$ cat src/rtl/buzzer_arbiter.sv
// Fixed-priority preemptive buzzer arbiter (done > warn > key) with tone/pattern sequencer.
// Define BUZZER_MUTE_EN to add the mute input that suppresses key beeps.
module buzzer_arbiter #(
  parameter int unsigned CLK_HZ     = 100_000_000,
  parameter int unsigned KEY_HZ     = 1000,
  parameter int unsigned DONE_HZ    = 800,
  parameter int unsigned WARN_HZ    = 2000,
  parameter int unsigned KEY_MS     = 100,
  parameter int unsigned DONE_ON_MS = 500,
  parameter int unsigned DONE_REPS  = 3,
  parameter int unsigned WARN_MS    = 100,
  parameter int unsigned WARN_REPS  = 2
) (
  input  logic       clk,
  input  logic       reset,
  input  logic       req_key,
  input  logic       req_done,
  input  logic       req_warn,
`ifdef BUZZER_MUTE_EN
  input  logic       mute,
`endif
  output logic       buzzer,
  output logic [2:0] grant,
  output logic       busy,
  output logic       pattern_done
);

  localparam int unsigned CycPerMs = CLK_HZ / 1000;
  localparam int unsigned KeyLen   = KEY_MS * CycPerMs;
  localparam int unsigned DoneLen  = DONE_ON_MS * CycPerMs;
  localparam int unsigned WarnLen  = WARN_MS * CycPerMs;
  localparam int unsigned MaxLen01 = (KeyLen > DoneLen) ? KeyLen : DoneLen;
  localparam int unsigned MaxLen   = (MaxLen01 > WarnLen) ? MaxLen01 : WarnLen;

  localparam int unsigned KeyHalf  = CLK_HZ / (2 * KEY_HZ);
  localparam int unsigned DoneHalf = CLK_HZ / (2 * DONE_HZ);
  localparam int unsigned WarnHalf = CLK_HZ / (2 * WARN_HZ);
  localparam int unsigned MaxHf01  = (KeyHalf > DoneHalf) ? KeyHalf : DoneHalf;
  localparam int unsigned MaxHalf  = (MaxHf01 > WarnHalf) ? MaxHf01 : WarnHalf;

  localparam int unsigned MaxRp01  = (DONE_REPS > WARN_REPS) ? DONE_REPS : WARN_REPS;
  localparam int unsigned MaxReps  = (MaxRp01 > 1) ? MaxRp01 : 1;

  localparam int MsW   = $clog2(MaxLen) + 1;
  localparam int ToneW = $clog2(MaxHalf) + 1;
  localparam int RepW  = $clog2(MaxReps) + 1;

  localparam logic [2:0] SrcKey  = 3'b001;
  localparam logic [2:0] SrcWarn = 3'b010;
  localparam logic [2:0] SrcDone = 3'b100;

  typedef enum logic [1:0] {StIdle, StToneOn, StToneOff} state_e;

  state_e             state;
  logic [MsW-1:0]     ms_cnt;
  logic [ToneW-1:0]   tone_cnt;
  logic [RepW-1:0]    rep_cnt;

  logic [MsW-1:0]     phase_last;
  logic [ToneW-1:0]   half_last;
  logic [RepW-1:0]    rep_last;
  logic [2:0]         new_src;
  logic               key_ok;
  logic               mute_kill;
  logic               phase_end;
  logic               finishing;
  logic               accept;

`ifdef BUZZER_MUTE_EN
  assign key_ok    = req_key & ~mute;
  assign mute_kill = mute && (grant == SrcKey);
`else
  assign key_ok    = req_key;
  assign mute_kill = 1'b0;
`endif

  // Phase length, half period and burst count of the source currently granted.
  always_comb begin
    phase_last = MsW'(KeyLen - 1);
    half_last  = ToneW'(KeyHalf - 1);
    rep_last   = '0;
    unique case (grant)
      SrcDone: begin
        phase_last = MsW'(DoneLen - 1);
        half_last  = ToneW'(DoneHalf - 1);
        rep_last   = RepW'(DONE_REPS - 1);
      end
      SrcWarn: begin
        phase_last = MsW'(WarnLen - 1);
        half_last  = ToneW'(WarnHalf - 1);
        rep_last   = RepW'(WARN_REPS - 1);
      end
      default: ;
    endcase
  end

  always_comb begin
    new_src = 3'b000;
    if (req_done)      new_src = SrcDone;
    else if (req_warn) new_src = SrcWarn;
    else if (key_ok)   new_src = SrcKey;
  end

  assign phase_end = (ms_cnt == phase_last);
  assign finishing = (state == StToneOn) && phase_end && (rep_cnt == rep_last);
  // One-hot ordering makes numeric compare equal to priority compare; idle grant is 0.
  assign accept    = (new_src > grant) || (finishing && (new_src != 3'b000));

  always_ff @(posedge clk) begin
    if (reset) begin
      state        <= StIdle;
      grant        <= 3'b000;
      busy         <= 1'b0;
      buzzer       <= 1'b0;
      pattern_done <= 1'b0;
      ms_cnt       <= '0;
      tone_cnt     <= '0;
      rep_cnt      <= '0;
    end else begin
      pattern_done <= 1'b0;
      if (accept) begin
        state        <= StToneOn;
        grant        <= new_src;
        busy         <= 1'b1;
        buzzer       <= 1'b0;
        pattern_done <= finishing;
        ms_cnt       <= '0;
        tone_cnt     <= '0;
        rep_cnt      <= '0;
      end else if (mute_kill) begin
        state    <= StIdle;
        grant    <= 3'b000;
        busy     <= 1'b0;
        buzzer   <= 1'b0;
        ms_cnt   <= '0;
        tone_cnt <= '0;
        rep_cnt  <= '0;
      end else begin
        unique case (state)
          StIdle: ;
          StToneOn: begin
            if (phase_end) begin
              ms_cnt   <= '0;
              tone_cnt <= '0;
              buzzer   <= 1'b0;
              if (rep_cnt == rep_last) begin
                state        <= StIdle;
                grant        <= 3'b000;
                busy         <= 1'b0;
                pattern_done <= 1'b1;
                rep_cnt      <= '0;
              end else begin
                state   <= StToneOff;
                rep_cnt <= rep_cnt + 1'b1;
              end
            end else begin
              ms_cnt <= ms_cnt + 1'b1;
              if (tone_cnt == half_last) begin
                tone_cnt <= '0;
                buzzer   <= ~buzzer;
              end else begin
                tone_cnt <= tone_cnt + 1'b1;
              end
            end
          end
          StToneOff: begin
            if (phase_end) begin
              state    <= StToneOn;
              ms_cnt   <= '0;
              tone_cnt <= '0;
              buzzer   <= 1'b0;
            end else begin
              ms_cnt <= ms_cnt + 1'b1;
            end
          end
          default: state <= StIdle;
        endcase
      end
    end
  end

endmodule
$ cat config.mk
export PLATFORM = asap7
export DESIGN_NAME = buzzer_arbiter
export DESIGN_NICKNAME = d
export VERILOG_FILES = /design/src/rtl/buzzer_arbiter.sv
export SDC_FILE = /design/constraint.sdc
export NUM_CORES = 1
export LEC_CHECK = 0
export BUFFER_PORTS_ARGS = -buffer_cell BUFx2_ASAP7_75t_R
export CAP_MARGIN = 10
export CORE_MARGIN = 2.5
export CORE_UTILIZATION = 55
export CORNER = BC
export DETAILED_ROUTE_END_ITERATION = 12
export GPL_TIMING_DRIVEN = 0
export PLACE_DENSITY = 0.77
export RECOVER_POWER = 25
export SLEW_MARGIN = 20
export SYNTH_ARGS = -nofsm -noshare
export SYNTH_HDL_FRONTEND = slang
export SYNTH_SLANG_ARGS = --single-unit
$ cat constraint.sdc
# times in ps, capacitances in fF
create_clock -name clk -period 240 [get_ports clk]
set_input_delay 24 -clock clk [delete_from_list [all_inputs] [get_ports clk]]
set_output_delay 24 -clock clk [all_outputs]
set_load 0.5 [all_outputs]
## Yosys cells after proc, flatten, opt, wreduce, memory -nomap -nowiden

Index checks and enable logic that the tools add are counted.

- Register bits after elaboration: 55
- Input bits: 5
- Output and inout bits: 6
- Word-level logic and storage cells: 76

- Add/sub/neg operators: 3
- Order comparisons: 1
- Eq/ne operators: 12
- Muxes and demuxes: 33
- Bitwise logic cells: 1
- Reductions and logical operators: 17

Operators with widths:

| operator | number |
|---|---|
| $mux 17 | 3 |
| $pmux 17 s2 | 1 |
| $pmux 16 s2 | 1 |
| $add 27x1->27 const B | 1 |
| $eq 27x27->1 | 1 |
| $mux 27 | 1 |
| $mux 26 | 1 |
| $mux 3 | 6 |
| $add 17x1->17 const B | 1 |
| $eq 17x17->1 | 1 |
| $mux 1 | 13 |
| $reduce_and 3->1 | 3 |
| $mux 2 | 4 |
| $reduce_bool 2->1 | 4 |
| $ne 3x3->1 const B | 2 |
| $pmux 2 s3 | 1 |
| $ne 2x2->1 const B | 2 |
| $pmux 2 s2 | 1 |
| $reduce_and 2->1 | 2 |
| $reduce_or 2->1 | 2 |
| $add 3x1->3 const B | 1 |
| $eq 3x2->1 const B | 1 |
| $eq 3x3->1 | 1 |
| $eq 3x3->1 const B | 1 |
| other kinds (10) | 12 |

## Logic depth before layout (Yosys ltp)

Gate-level depths: netlist (run 1).

- Depth in word-level cells: 9
- Depth in mapped cells: 10
- Gate-level depth less buffers: 7

## Least setup slack after synthesis (run 1)

Ideal clock, no wire load.

- Path type: register to register
- From: register ms_cnt[9]
- To: register ms_cnt[26]
- Setup time: 14.9 ps
- Arrival: 242.6 ps
- Data required time: 225.1 ps
- Setup slack: -17.5 ps
- Cell stages (with the launch flop): 8
- Path buffers: 0
- Clock period less this slack: 257.5 ps
- Cell sequence: DFFHQNx1 -> OR4x1 -> OR4x2 -> OR3x2 -> OR2x2 -> OR5x1 -> XOR2x2 -> AND2x4

- Word-level cells in the longest chain between the ends: 6
- Elaborated cells between the ends (all ways): 8
- Classes of those cells: add/sub (1); eq/ne (1); mux (1); reduce/logical (5)

RTL lines:

| what | RTL line | RTL |
|---|---|---|
| start: declaration | 55 | `logic [MsW-1:0] ms_cnt;` |
| start signal: assignment | 157 | `ms_cnt <= ms_cnt + 1'b1;` |
| start signal: assignment | 173 | `ms_cnt <= ms_cnt + 1'b1;` |
| parallel branches: the longest is 6 deep, another holds $add 27x1->27 | - |  |

Several ways; the timed one is not identified.
A chain may end at the register's enable or synchronous reset.

## Worst setup path after layout (run 1)

- From: register ms_cnt[5]
- To: register tone_cnt[4]

- Word-level cells in the longest chain between the ends: 6
- Elaborated cells between the ends (all ways): 10
- Classes of those cells: eq/ne (2); mux (2); reduce/logical (6)

RTL lines:

| what | RTL line | RTL |
|---|---|---|
| $eq 27x27->1 * | 104 | `assign phase_end = (ms_cnt == phase_last);` |
| $logic_and 1x1->1 (2 in a row) | 105 | `assign finishing = (state == StToneOn) && phase_end && (rep_cnt == rep_last);` |
| $logic_and 1x1->1 | 107 | `assign accept = (new_src > grant) \|\| (finishing && (new_src != 3'b000));` |
| $logic_or 1x1->1 | 107 |  |
| $reduce_or 2->1 (no source line) | - |  |
| end signal: assignment | 162 | `tone_cnt <= tone_cnt + 1'b1;` |
| end: declaration | 56 | `logic [ToneW-1:0] tone_cnt;` |

Every way passes the cells marked *; elsewhere a longest branch is shown, timed or not.

==> impl_metrics.py, run 1 <==
metrics = {
    "status": {
        "status": "finished with violations",
        "violations": "negative setup slack",
    },
    "floorplanning": {
        "die_y_um": 14.1,
        "io_pins": 11,
        "die_w_um": 14.1,
        "initial_core_util_pct": 58.5,
        "num_rows": 32,
        "core_sq_um": 77.9,
        "die_area_sq_um": 199,
    },
    "pwr": {
        "power.leakage_nw": 37.8,
        "vdd_drop_max_uv": 5540,
        "power_density_mw_per_mm2": 13000,
    },
    "route": {
        "ant_nets": 0,
        "dr.pass1.iters": 3,
        "drtIter0Drc": 44,
        "wl_per_cell_um": 1.77,
        "drcViolationCount": 0,
        "viasPerCell": 6.99,
        "m2_length_um": 364,
        "route.m4.wl_um": 69,
        "finalWirelength_um": 824,
        "num_vias": 3250,
        "wl_m3_um": 384,
    },
    "sta": {
        "setup_violations": 2,
        "timing_worst_slew_pin_value_ps": 43.1,
        "finClkSkew_ps": 5.07,
        "hold_ws_ps": 2.06,
        "post-route-period-util_pct": 100,
        "relSlewSlack_pct": 86.5,
        "clock.fmax_mhz": 4150,
        "hold_viol": 0,
        "rsz0062_at_grt": "true",
        "fin_crit_ps": 241,
        "drv_slew": 0,
        "layout_setup_ws_ps": -1.06,
    },
    "clocking": {
        "cts_made_buffers": 5,
        "cts_sinks": 55,
        "cts_tree": "done",
        "cts_root_buf": "BUFx2",
        "clock_latency_ps": 46,
        "path_clk_slew_ps": 41,
        "clock_path_buffers": 2,
        "htreeDepth": 2,
    },
    "setup_path": {
        "cp.arrival_ps": 278,
        "crit_type": "flop to flop",
        "reg2regPathDepth": 7,
        "critPathRequiredTime_ps": 277,
        "worstPathMaxFanout": 8,
        "endpoint_kind": "flop",
        "start_kind": "flop",
        "rr_startpoint": "ms_cnt[5]$_SDFFE_PP0P_",
        "r2r_slack_ps": -1,
        "r2r-end": "tone_cnt[4]$_SDFFE_PP0P_",
    },
    "worst_hold_path": {
        "hp-start": "reset",
        "hold_path_class": "input port to flop",
        "worstHoldEndpoint": "pattern_done$_SDFF_PP0_",
        "worstHoldPathCells": 3,
    },
    "synth": {
        "synthFlopType": "DFFHQNx1",
        "synth_seq_cells": 55,
        "synth_cell_type_count": 41,
        "syn_area_sq_um": 45.5,
        "yosys_warnings": 1,
        "syn_nets": 354,
        "ys_seq_area_share_pct": 35.2,
        "syn_inst": 349,
        "synthArstFlopShare_pct": 0,
        "avgSynthCellArea_sq_um": 0.131,
    },
    "global_route": {
        "grt_pass1_wl_um": 1320,
        "grt.overflow.total": 0,
        "grt_max_degree": 19,
        "grt_pass1_vias": 2836,
        "grt.total_usage_pct": 4.94,
    },
    "placement": {
        "io_buffers": 10,
        "gp_congestion": 0.545,
        "dp.cells": 423,
        "place.detailed.hpwl_um": 586,
    },
    "flow_run": {
        "cap_violations": 0,
    },
    "cells_and_area": {
        "syn_to_final_growth_pct": 16.3,
        "drive_gt1_share_pct": 45.6,
        "nets": 405,
        "final_cell_mix": "49 x DFFHQNx1, 32 x INVx1, 31 x BUFx3",
        "final_common_cell": "DFFHQNx1",
        "antenna_cells": 0,
        "finalNonFillerCells": 465,
        "fill_cells": 413,
    },
}
==> what timing repair did <==
action,in CTS,in global routing
hold endpoints to repair,1,0
setup buffers,24,11
gates cloned,1,0
pin swaps,13,17
hold buffers,1,0
resized for setup,10,5
endpoints found under the setup margin,28,21
==> per-stage QoR <==
step / worst slack, ps / area [sq um] / total power [mW] / utilization (%) / setup TNS, ps
6_report: -1.06 / 53.0 / 0.688 / 68.0 / -1.36
5_1_grt: -4.09 / 53.0 / 0.702 / 68.0 / -38.4
4_1_cts: -0.817 / 51.9 / 0.687 / 66.7 / -1.42
3_5_place_dp: -22.2 / 48.2 / 0.421 / 61.9 / -183
3_3_place_gp: -22.6 / 48.2 / 0.421 / 61.9 / -164
2_1_floorplan: -10.2 / 45.6 / 0.411 / - / -12.5
==> flip-flops by register name, indices dropped and copies added, names as in the netlist <==
| name | flops |
|---|---|
| ms_cnt | 27 |
| grant | 3 |
| state | 2 |
| busy | 1 |
| pattern_done | 1 |
| rep_cnt | 3 |
| buzzer | 1 |
| tone_cnt | 17 |
==> synth_stat cells (2+ instances only) <==
cell	instances	share of area [%]
BUFx3	2	0.38
OA211x2	8	2.0
BUFx2	6	0.96
OA21x2	15	3.4
AND2x2	26	5.0
INVx2	2	0.26
INVx1	32	3.1
AND3x1	20	3.8
AND5x1	6	1.5
XNOR2x2	10	3.5
AND2x4	2	0.64
OR4x2	3	0.77
OR3x4	3	0.86
NAND2x1	13	2.5
OR3x1	26	5.0
OR2x2	11	2.1
AND4x1	10	2.2
AO21x1	17	3.3
BUFx6f	2	0.64
NOR2x1	15	2.9
OR4x1	8	1.8
OAI21x1	14	3.6
XOR2x2	12	4.2
DFFHQNx1	55	35
BUFx4f	2	0.51
AND3x4	7	3.1
OR5x1	5	1.3
OR3x2	4	0.90
==> kinds of logic (layout without fill, tap and decap cells) <==
family,Yosys count,count (layout),synth area share (%)
buffers and inverters,46,98,5.83
XOR/XNOR,23,23,8.13
AO/OA/AOI/OAI,62,62,15.1
flip-flops,55,55,35.2
AND/OR/NAND/NOR,163,163,35.7
==> worst max-delay path, stage by stage (launching register included) <==
cell      delay [ps]
DFFHQNx1          47
OR4x1             36
OR5x1             33
OR3x1             24
AO211x2           26
AO21x2            25
XOR2x2            25
AND2x2            14
==> layer usage <==
metal / vias to the layer above / track usage (%) / share of wire (%)
M7: - / 0 / 0
M6: 0 / 0 / 0
M5: 0 / 0.797 / 0.73
M4: 5 / 1.02 / 8.4
M3: 177 / 9.11 / 47
M2: 1751 / 12.9 / 44
M1: 1317 / - / -
==> final cells by class <==
class / count / area, sq um / area share, %
sequential: 55 / 16.1 / 30.4
multi-input combinational: 248 / 27.1 / 51.2
tap: 64 / 1.87 / 3.52
inverter: 34 / 1.52 / 2.86
clock inverter: 1 / 0.117 / 0.220
timing repair buffer: 47 / 4.14 / 7.82
buffer: 9 / 0.860 / 1.62
clock buffer: 7 / 1.24 / 2.34
==> power by group <==
group | internal, mW | switching [mW]
logic | 0.0321 | 0.0359
clock network | 0.145 | 0.125
registers | 0.347 | 0.00234
==> how the worst max path moves through the flow <==
stage | start | end | cells past startpoint
after floorplan | ms_cnt[9]$_SDFFE_PP0P_ | ms_cnt[26]$_SDFFE_PP0P_ | 7
after global placement | ms_cnt[7]$_SDFFE_PP0P_ | ms_cnt[26]$_SDFFE_PP0P_ | 7
after detailed placement | state[1]$_SDFFE_PP0P_ | ms_cnt[26]$_SDFFE_PP0P_ | 7
after CTS | ms_cnt[5]$_SDFFE_PP0P_ | ms_cnt[26]$_SDFFE_PP0P_ | 7
after global routing | ms_cnt[5]$_SDFFE_PP0P_ | tone_cnt[4]$_SDFFE_PP0P_ | 7
final | ms_cnt[5]$_SDFFE_PP0P_ | tone_cnt[4]$_SDFFE_PP0P_ | 7
(Power assumes the default switching activity.)
==> run 2, diff against run 1 <==
Settings changed: CORE_MARGIN 2.5 to 1, CORE_UTILIZATION 55 to 56, PLACE_DENSITY 0.77 to 0.78.
==> run 2 against run 1 <==
Compared with the run above:
- the run still ends with negative setup slack unresolved
- setup slack improved by 0.22 ps
- register-to-register slack barely moved
- sequential power barely moved
- cell count fell by 0.43%
- fmax barely moved
- critical path depth did not move
- non-clock buffer count fell by 4
- first-iteration DRC count rose by 61%
- largest cell class unchanged
==> impl_metrics.py, run 2 (synthesis results as in run 1) <==
metrics = {
    "floorplanning": {
        "core_sq_um": 79.9,
        "die_w_um": 11.0,
        "die_y_um": 11.0,
        "die_area_sq_um": 121,
        "io_pins": 11,
        "num_rows": 33,
        "initial_core_util_pct": 57.0,
    },
    "cells_and_area": {
        "final_cell_mix": "49 x DFFHQNx1, 32 x INVx1, 31 x BUFx3",
        "largest_register": "ms_cnt",
        "reg_top3": "ms_cnt x27, tone_cnt x17",
        "syn_to_final_growth_pct": 14.0,
        "final_common_cell": "DFFHQNx1",
        "largest_register_ffs": 27,
        "antenna_cells": 0,
        "nets": 401,
        "drive_gt1_share_pct": 45.1,
    },
    "global_route": {
        "grt_pass1_wl_um": 1330,
        "grt_max_degree": 17,
        "grt_pass1_vias": 2946,
        "grt.overflow.total": 0,
        "grt.total_usage_pct": 8.21,
    },
    "setup_path": {
        "critical-path-max-stage-delay_ps": 47,
        "crit_path_top_delay_cell": "DFFHQNx1",
        "critPathRequiredTime_ps": 276,
        "r2r-end": "tone_cnt[4]$_SDFFE_PP0P_",
        "crit_type": "flop to flop",
        "r2r_slack_ps": -0.8,
        "reg2regPathDepth": 7,
        "endpoint_kind": "flop",
        "worstPathMaxFanout": 8,
        "cp.arrival_ps": 277,
        "rr_startpoint": "ms_cnt[3]$_SDFFE_PP0P_",
        "path_cells": "OR4x1 > OR5x1 > OR3x1 > AO211x2 > AO21x2 > XOR2x2 > AND2x2",
        "start_kind": "flop",
    },
    "placement": {
        "gp_congestion": 0.561,
        "io_buffers": 10,
        "dp_slack_ps": -22.1,
        "place.detailed.hpwl_um": 565,
    },
    "clocking": {
        "cts_tree": "done",
        "cts_root_buf": "BUFx2",
        "cts_sinks": 55,
        "htreeDepth": 2,
        "path_clk_slew_ps": 37,
        "cts_made_buffers": 5,
        "clock_latency_ps": 44,
        "clock_path_buffers": 2,
    },
    "route": {
        "finalWirelength_um": 799,
        "drtIter0Drc": 71,
        "viasPerCell": 7.04,
        "drcViolationCount": 0,
        "ant_nets": 0,
        "dr.pass1.iters": 4,
        "wl_per_cell_um": 1.73,
        "num_vias": 3261,
    },
    "sta": {
        "layout_setup_ws_ps": -0.838,
        "timing_worst_slew_pin_value_ps": 42.7,
        "setup_violations": 1,
        "setup_tns_ps": -0.838,
        "post-route-period-util_pct": 100,
        "fin_crit_ps": 241,
        "rsz0062_at_grt": "true",
        "relSlewSlack_pct": 86.7,
        "drv_slew": 0,
        "clock.fmax_mhz": 4150,
        "hold_viol": 0,
        "finClkSkew_ps": 5.57,
        "hold_ws_ps": 3.97,
    },
    "worst_hold_path": {
        "worstHoldEndpoint": "pattern_done$_SDFF_PP0_",
        "worstHoldPathCells": 3,
        "hp-start": "reset",
        "hold_path_class": "input port to flop",
    },
    "pwr": {
        "power.leakage_nw": 36.4,
        "fin_total_pwr_mw": 0.596,
        "vdd_drop_max_uv": 3530,
        "power_density_mw_per_mm2": 11500,
    },
    "status": {
        "violations": "negative setup slack",
        "status": "finished with violations",
    },
    "flow_run": {
        "cap_violations": 0,
    },
}
## run 2: cell count changes in the layout (fill, tap and decap cells not counted), sizes merged
| cell | previous run | this run |
|---|---|---|
| BUF | 63 | 59 |
## run 2: what timing repair did
| item | in CTS | in global routing |
|---|---|---|
| pin swaps | 12 | 14 |
| setup buffers | 20 | 11 |
| cloned | 1 | 0 |
| hold buffers | 1 | 0 |
| setup endpoints to repair | 29 | 24 |
| resized for setup | 11 | 4 |
| hold endpoints to repair | 1 | 0 |
## run 2: final cells by class
class / instances / area [sq um]
Fill cell: 428 / 28.0
Multi-Input combinational cell: 248 / 27.0
Sequential cell: 55 / 16.1
Timing Repair Buffer: 43 / 3.62
Tap cell: 66 / 1.92
Inverter: 34 / 1.52
Buffer: 9 / 0.919
Clock buffer: 7 / 0.714
Clock inverter: 1 / 0.0729
## run 2: routing by layer
layer  up-vias  wire length, um  GRT usage (%)
M7           -                0              0
M6           0                0              0
M5           0                7           1.33
M4          11               65           1.97
M3         166              411           17.4
M2        1776              314           18.9
M1        1308                -              -
## run 2: critical path, delay by kind of cell (launching register included)
family | cells | cell delay [ps]
xor+xnor | 1 | 24
flops | 1 | 47
compound gates | 2 | 51
simple gates | 4 | 108
## run 2: how the worst max path moves through the flow
stage	from	endpoint	depth (start not counted)
3_3_place_gp	ms_cnt[7]$_SDFFE_PP0P_	ms_cnt[26]$_SDFFE_PP0P_	7
5_1_grt	ms_cnt[3]$_SDFFE_PP0P_	tone_cnt[4]$_SDFFE_PP0P_	7
6_report	ms_cnt[3]$_SDFFE_PP0P_	tone_cnt[4]$_SDFFE_PP0P_	7
4_1_cts	ms_cnt[3]$_SDFFE_PP0P_	ms_cnt[26]$_SDFFE_PP0P_	7
3_5_place_dp	ms_cnt[7]$_SDFFE_PP0P_	ms_cnt[26]$_SDFFE_PP0P_	7
2_1_floorplan	ms_cnt[9]$_SDFFE_PP0P_	ms_cnt[26]$_SDFFE_PP0P_	7
## run 2: where the power goes
group / switching (mW) / leakage, nW / internal, mW
combinational: 0.0353 / 26.5 / 0.0303
clock: 0.111 / 0.582 / 0.0697
sequential: 0.00243 / 9.32 / 0.347
total: 0.149 / 36.4 / 0.447
## run 2: stage by stage
step / instance area (sq um) / std cells / utilization [%]
after detailed placement: 48.3 / 425 / 60.5
after CTS: 51.1 / 454 / 63.9
after floorplan: 45.6 / 349 / -
final: 51.9 / 463 / 65.0
after global placement: 48.3 / 425 / 60.5
after global routing: 51.9 / 463 / 65.0
==> run 3, diff against run 2 <==
Settings changed: BUFFER_PORTS_ARGS -buffer_cell BUFx2_ASAP7_75t_R to not set, CORE_UTILIZATION 56 to 57, DONT_BUFFER_PORTS set to 1.
==> run 3 against run 2 <==
Compared with the run above:
- the run now ends clean
- worst hold slack worse by 2.7 ps
- combinational power decreased by 0.6%
- via count is 2.6% lower
- critical path depth unchanged
- register-to-register slack better by 4 ps
- clock power grew 21%
- sequential share of layout area fell by 0.11 points
- core utilization rose by 2.9 points
- non-clock buffer count shrank 2
- count of clock-buffer cells in the layout unchanged
- cell count is 0.86% lower
- sequential power hardly changed
- largest power group unchanged
==> impl_metrics.py, run 3 (synthesis results as in run 1) <==
metrics = {
    "worst_hold_path": {
        "hold_path_class": "input port to flop",
    },
    "cells_and_area": {
        "largest_register": "ms_cnt",
        "final_area_sq_um": 52.3,
        "drive_gt1_share_pct": 46.3,
        "fill_cells": 408,
        "nets": 399,
        "final_common_cell": "DFFHQNx1",
        "syn_to_final_growth_pct": 14.8,
        "reg_top3": "ms_cnt x27, tone_cnt x17",
        "final_cell_mix": "45 x DFFHQNx1, 34 x BUFx3, 31 x INVx1",
        "antenna_cells": 0,
        "finalNonFillerCells": 459,
        "multi_input_area_sq_um": 27.0,
        "seq_area_sq_um": 16.2,
        "largest_register_ffs": 27,
    },
    "setup_path": {
        "cp.arrival_ps": 274,
        "worstPathMaxFanout": 8,
        "crit_path_top_delay_cell": "DFFHQNx2",
        "start_kind": "flop",
        "critical-path-max-stage-delay_ps": 51,
        "endpoint_kind": "flop",
        "critPathRequiredTime_ps": 278,
        "crit_type": "flop to flop",
        "path_cells": "OR4x1 > OR5x1 > OR3x1 > AO211x2 > AO21x2 > XOR2x2 > AND2x2",
        "cp_top_family": "simple AND/OR/NAND/NOR gates",
        "crit_buf_inv": 0,
    },
    "sta": {
        "clock.fmax_mhz": 4230,
        "setup_violations": 0,
        "drv_slew": 0,
        "relSlewSlack_pct": 86.9,
        "post-route-period-util_pct": 98.6,
        "fin_crit_ps": 237,
        "timing_worst_slew_pin_value_ps": 41.8,
        "hold_viol": 0,
        "finClkSkew_ps": 5.86,
    },
    "pwr": {
        "vdd_drop_max_uv": 4370,
        "power.leakage_nw": 37.6,
        "fin_total_pwr_mw": 0.634,
        "power_density_mw_per_mm2": 12100,
    },
    "placement": {
        "dp.cells": 413,
        "place.detailed.hpwl_um": 578,
        "gp_congestion": 0.578,
        "io_buffers": 0,
        "placed_area_sq_um": 47.5,
    },
    "floorplanning": {
        "core_sq_um": 77.0,
        "die_w_um": 10.9,
        "initial_core_util_pct": 59.2,
        "num_rows": 32,
        "io_pins": 11,
        "die_area_sq_um": 120,
        "die_y_um": 10.9,
    },
    "route": {
        "drcViolationCount": 0,
        "finalWirelength_um": 817,
        "dr.pass1.iters": 4,
        "num_vias": 3175,
        "ant_nets": 0,
        "viasPerCell": 6.92,
        "drtIter0Drc": 53,
        "wl_per_cell_um": 1.78,
    },
    "clocking": {
        "path_clk_slew_ps": 39,
        "cts_tree": "done",
        "cts_made_buffers": 5,
        "clock_latency_ps": 46,
        "htreeDepth": 2,
        "cts_sinks": 55,
        "clock_path_buffers": 2,
        "cts_root_buf": "BUFx2",
    },
    "flow_run": {
        "cap_violations": 0,
    },
    "status": {
        "status": "finished, final reports clean",
    },
    "global_route": {
        "grt_pass1_vias": 2859,
        "grt.overflow.total": 0,
        "grt_pass1_wl_um": 1340,
        "grt_max_degree": 18,
        "grt.total_usage_pct": 8.34,
    },
}
-- run 3: layout make-up --
type	count	area share, %
Multi-Input combinational cell	248	51.7
Sequential cell	55	31.0
Timing Repair Buffer	40	6.89
Tap cell	64	3.57
Inverter	34	2.93
Buffer	10	2.01
Clock buffer	7	1.76
Clock inverter	1	0.195
-- run 3: path summary, 6_finish.rpt --
kind                                   from                   endpoint  slack (ps)  cells after the start
setup / recovery     ms_cnt[0]$_SDFFE_PP0P_   tone_cnt[4]$_SDFFE_PP0P_           3                      7
hold / removal                      req_key      grant[0]$_SDFFE_PP0P_           1                      3
setup reg to reg     ms_cnt[0]$_SDFFE_PP0P_   tone_cnt[4]$_SDFFE_PP0P_           3                      7
hold reg to reg   tone_cnt[12]$_SDFFE_PP0P_  tone_cnt[13]$_SDFFE_PP0P_          49                      2
-- run 3: metal layers --
layer  vias to the layer above  global-route usage, %  wire length (um)
M1                        1304                      -                 -
M2                        1727                   20.5               346
M3                         136                   16.8               401
M4                           8                   1.73                61
M5                           0                   1.24                 8
M6                           0                      0                 0
M7                           -                      0                 0
-- run 3: repair_timing --
| item | CTS | global route |
|---|---|---|
| gates resized for setup | 9 | 11 |
| gates cloned | 1 | 0 |
| setup endpoints to repair | 29 | 27 |
| pin swaps | 14 | 9 |
| hold buffers | 5 | 0 |
| hold endpoints to repair | 7 | 0 |
| setup buffers | 23 | 11 |
-- run 3: worst register-to-register path, stage delays in order, from the launching register on --
cell,delay (ps)
DFFHQNx2,51
OR4x1,30
OR5x1,35
OR3x1,23
AO211x2,26
AO21x2,26
XOR2x2,25
AND2x2,14
-- run 3: where the power goes --
group / internal, mW / leakage (nW) / switching, mW / total (mW)
combinational: 0.0301 / 27.3 / 0.0350 / 0.0652
sequential: 0.348 / 9.50 / 0.00219 / 0.350
clock: 0.0988 / 0.843 / 0.121 / 0.219
total: 0.476 / 37.6 / 0.158 / 0.634
-- run 3: through the flow --
stage | TNS, ps | util [%] | setup slack [ps] | hold WS, ps
floorplan | -12.5 | - | -10.2 | 29.6
global placement | -167 | 61.7 | -20.9 | 30.3
detailed placement | -177 | 61.7 | -21.3 | 30.3
CTS | 0 | 66.3 | 0.364 | 1.27
global route | -0.423 | 67.9 | -0.288 | 0.266
finish | 0 | 67.9 | 3.43 | 1.31
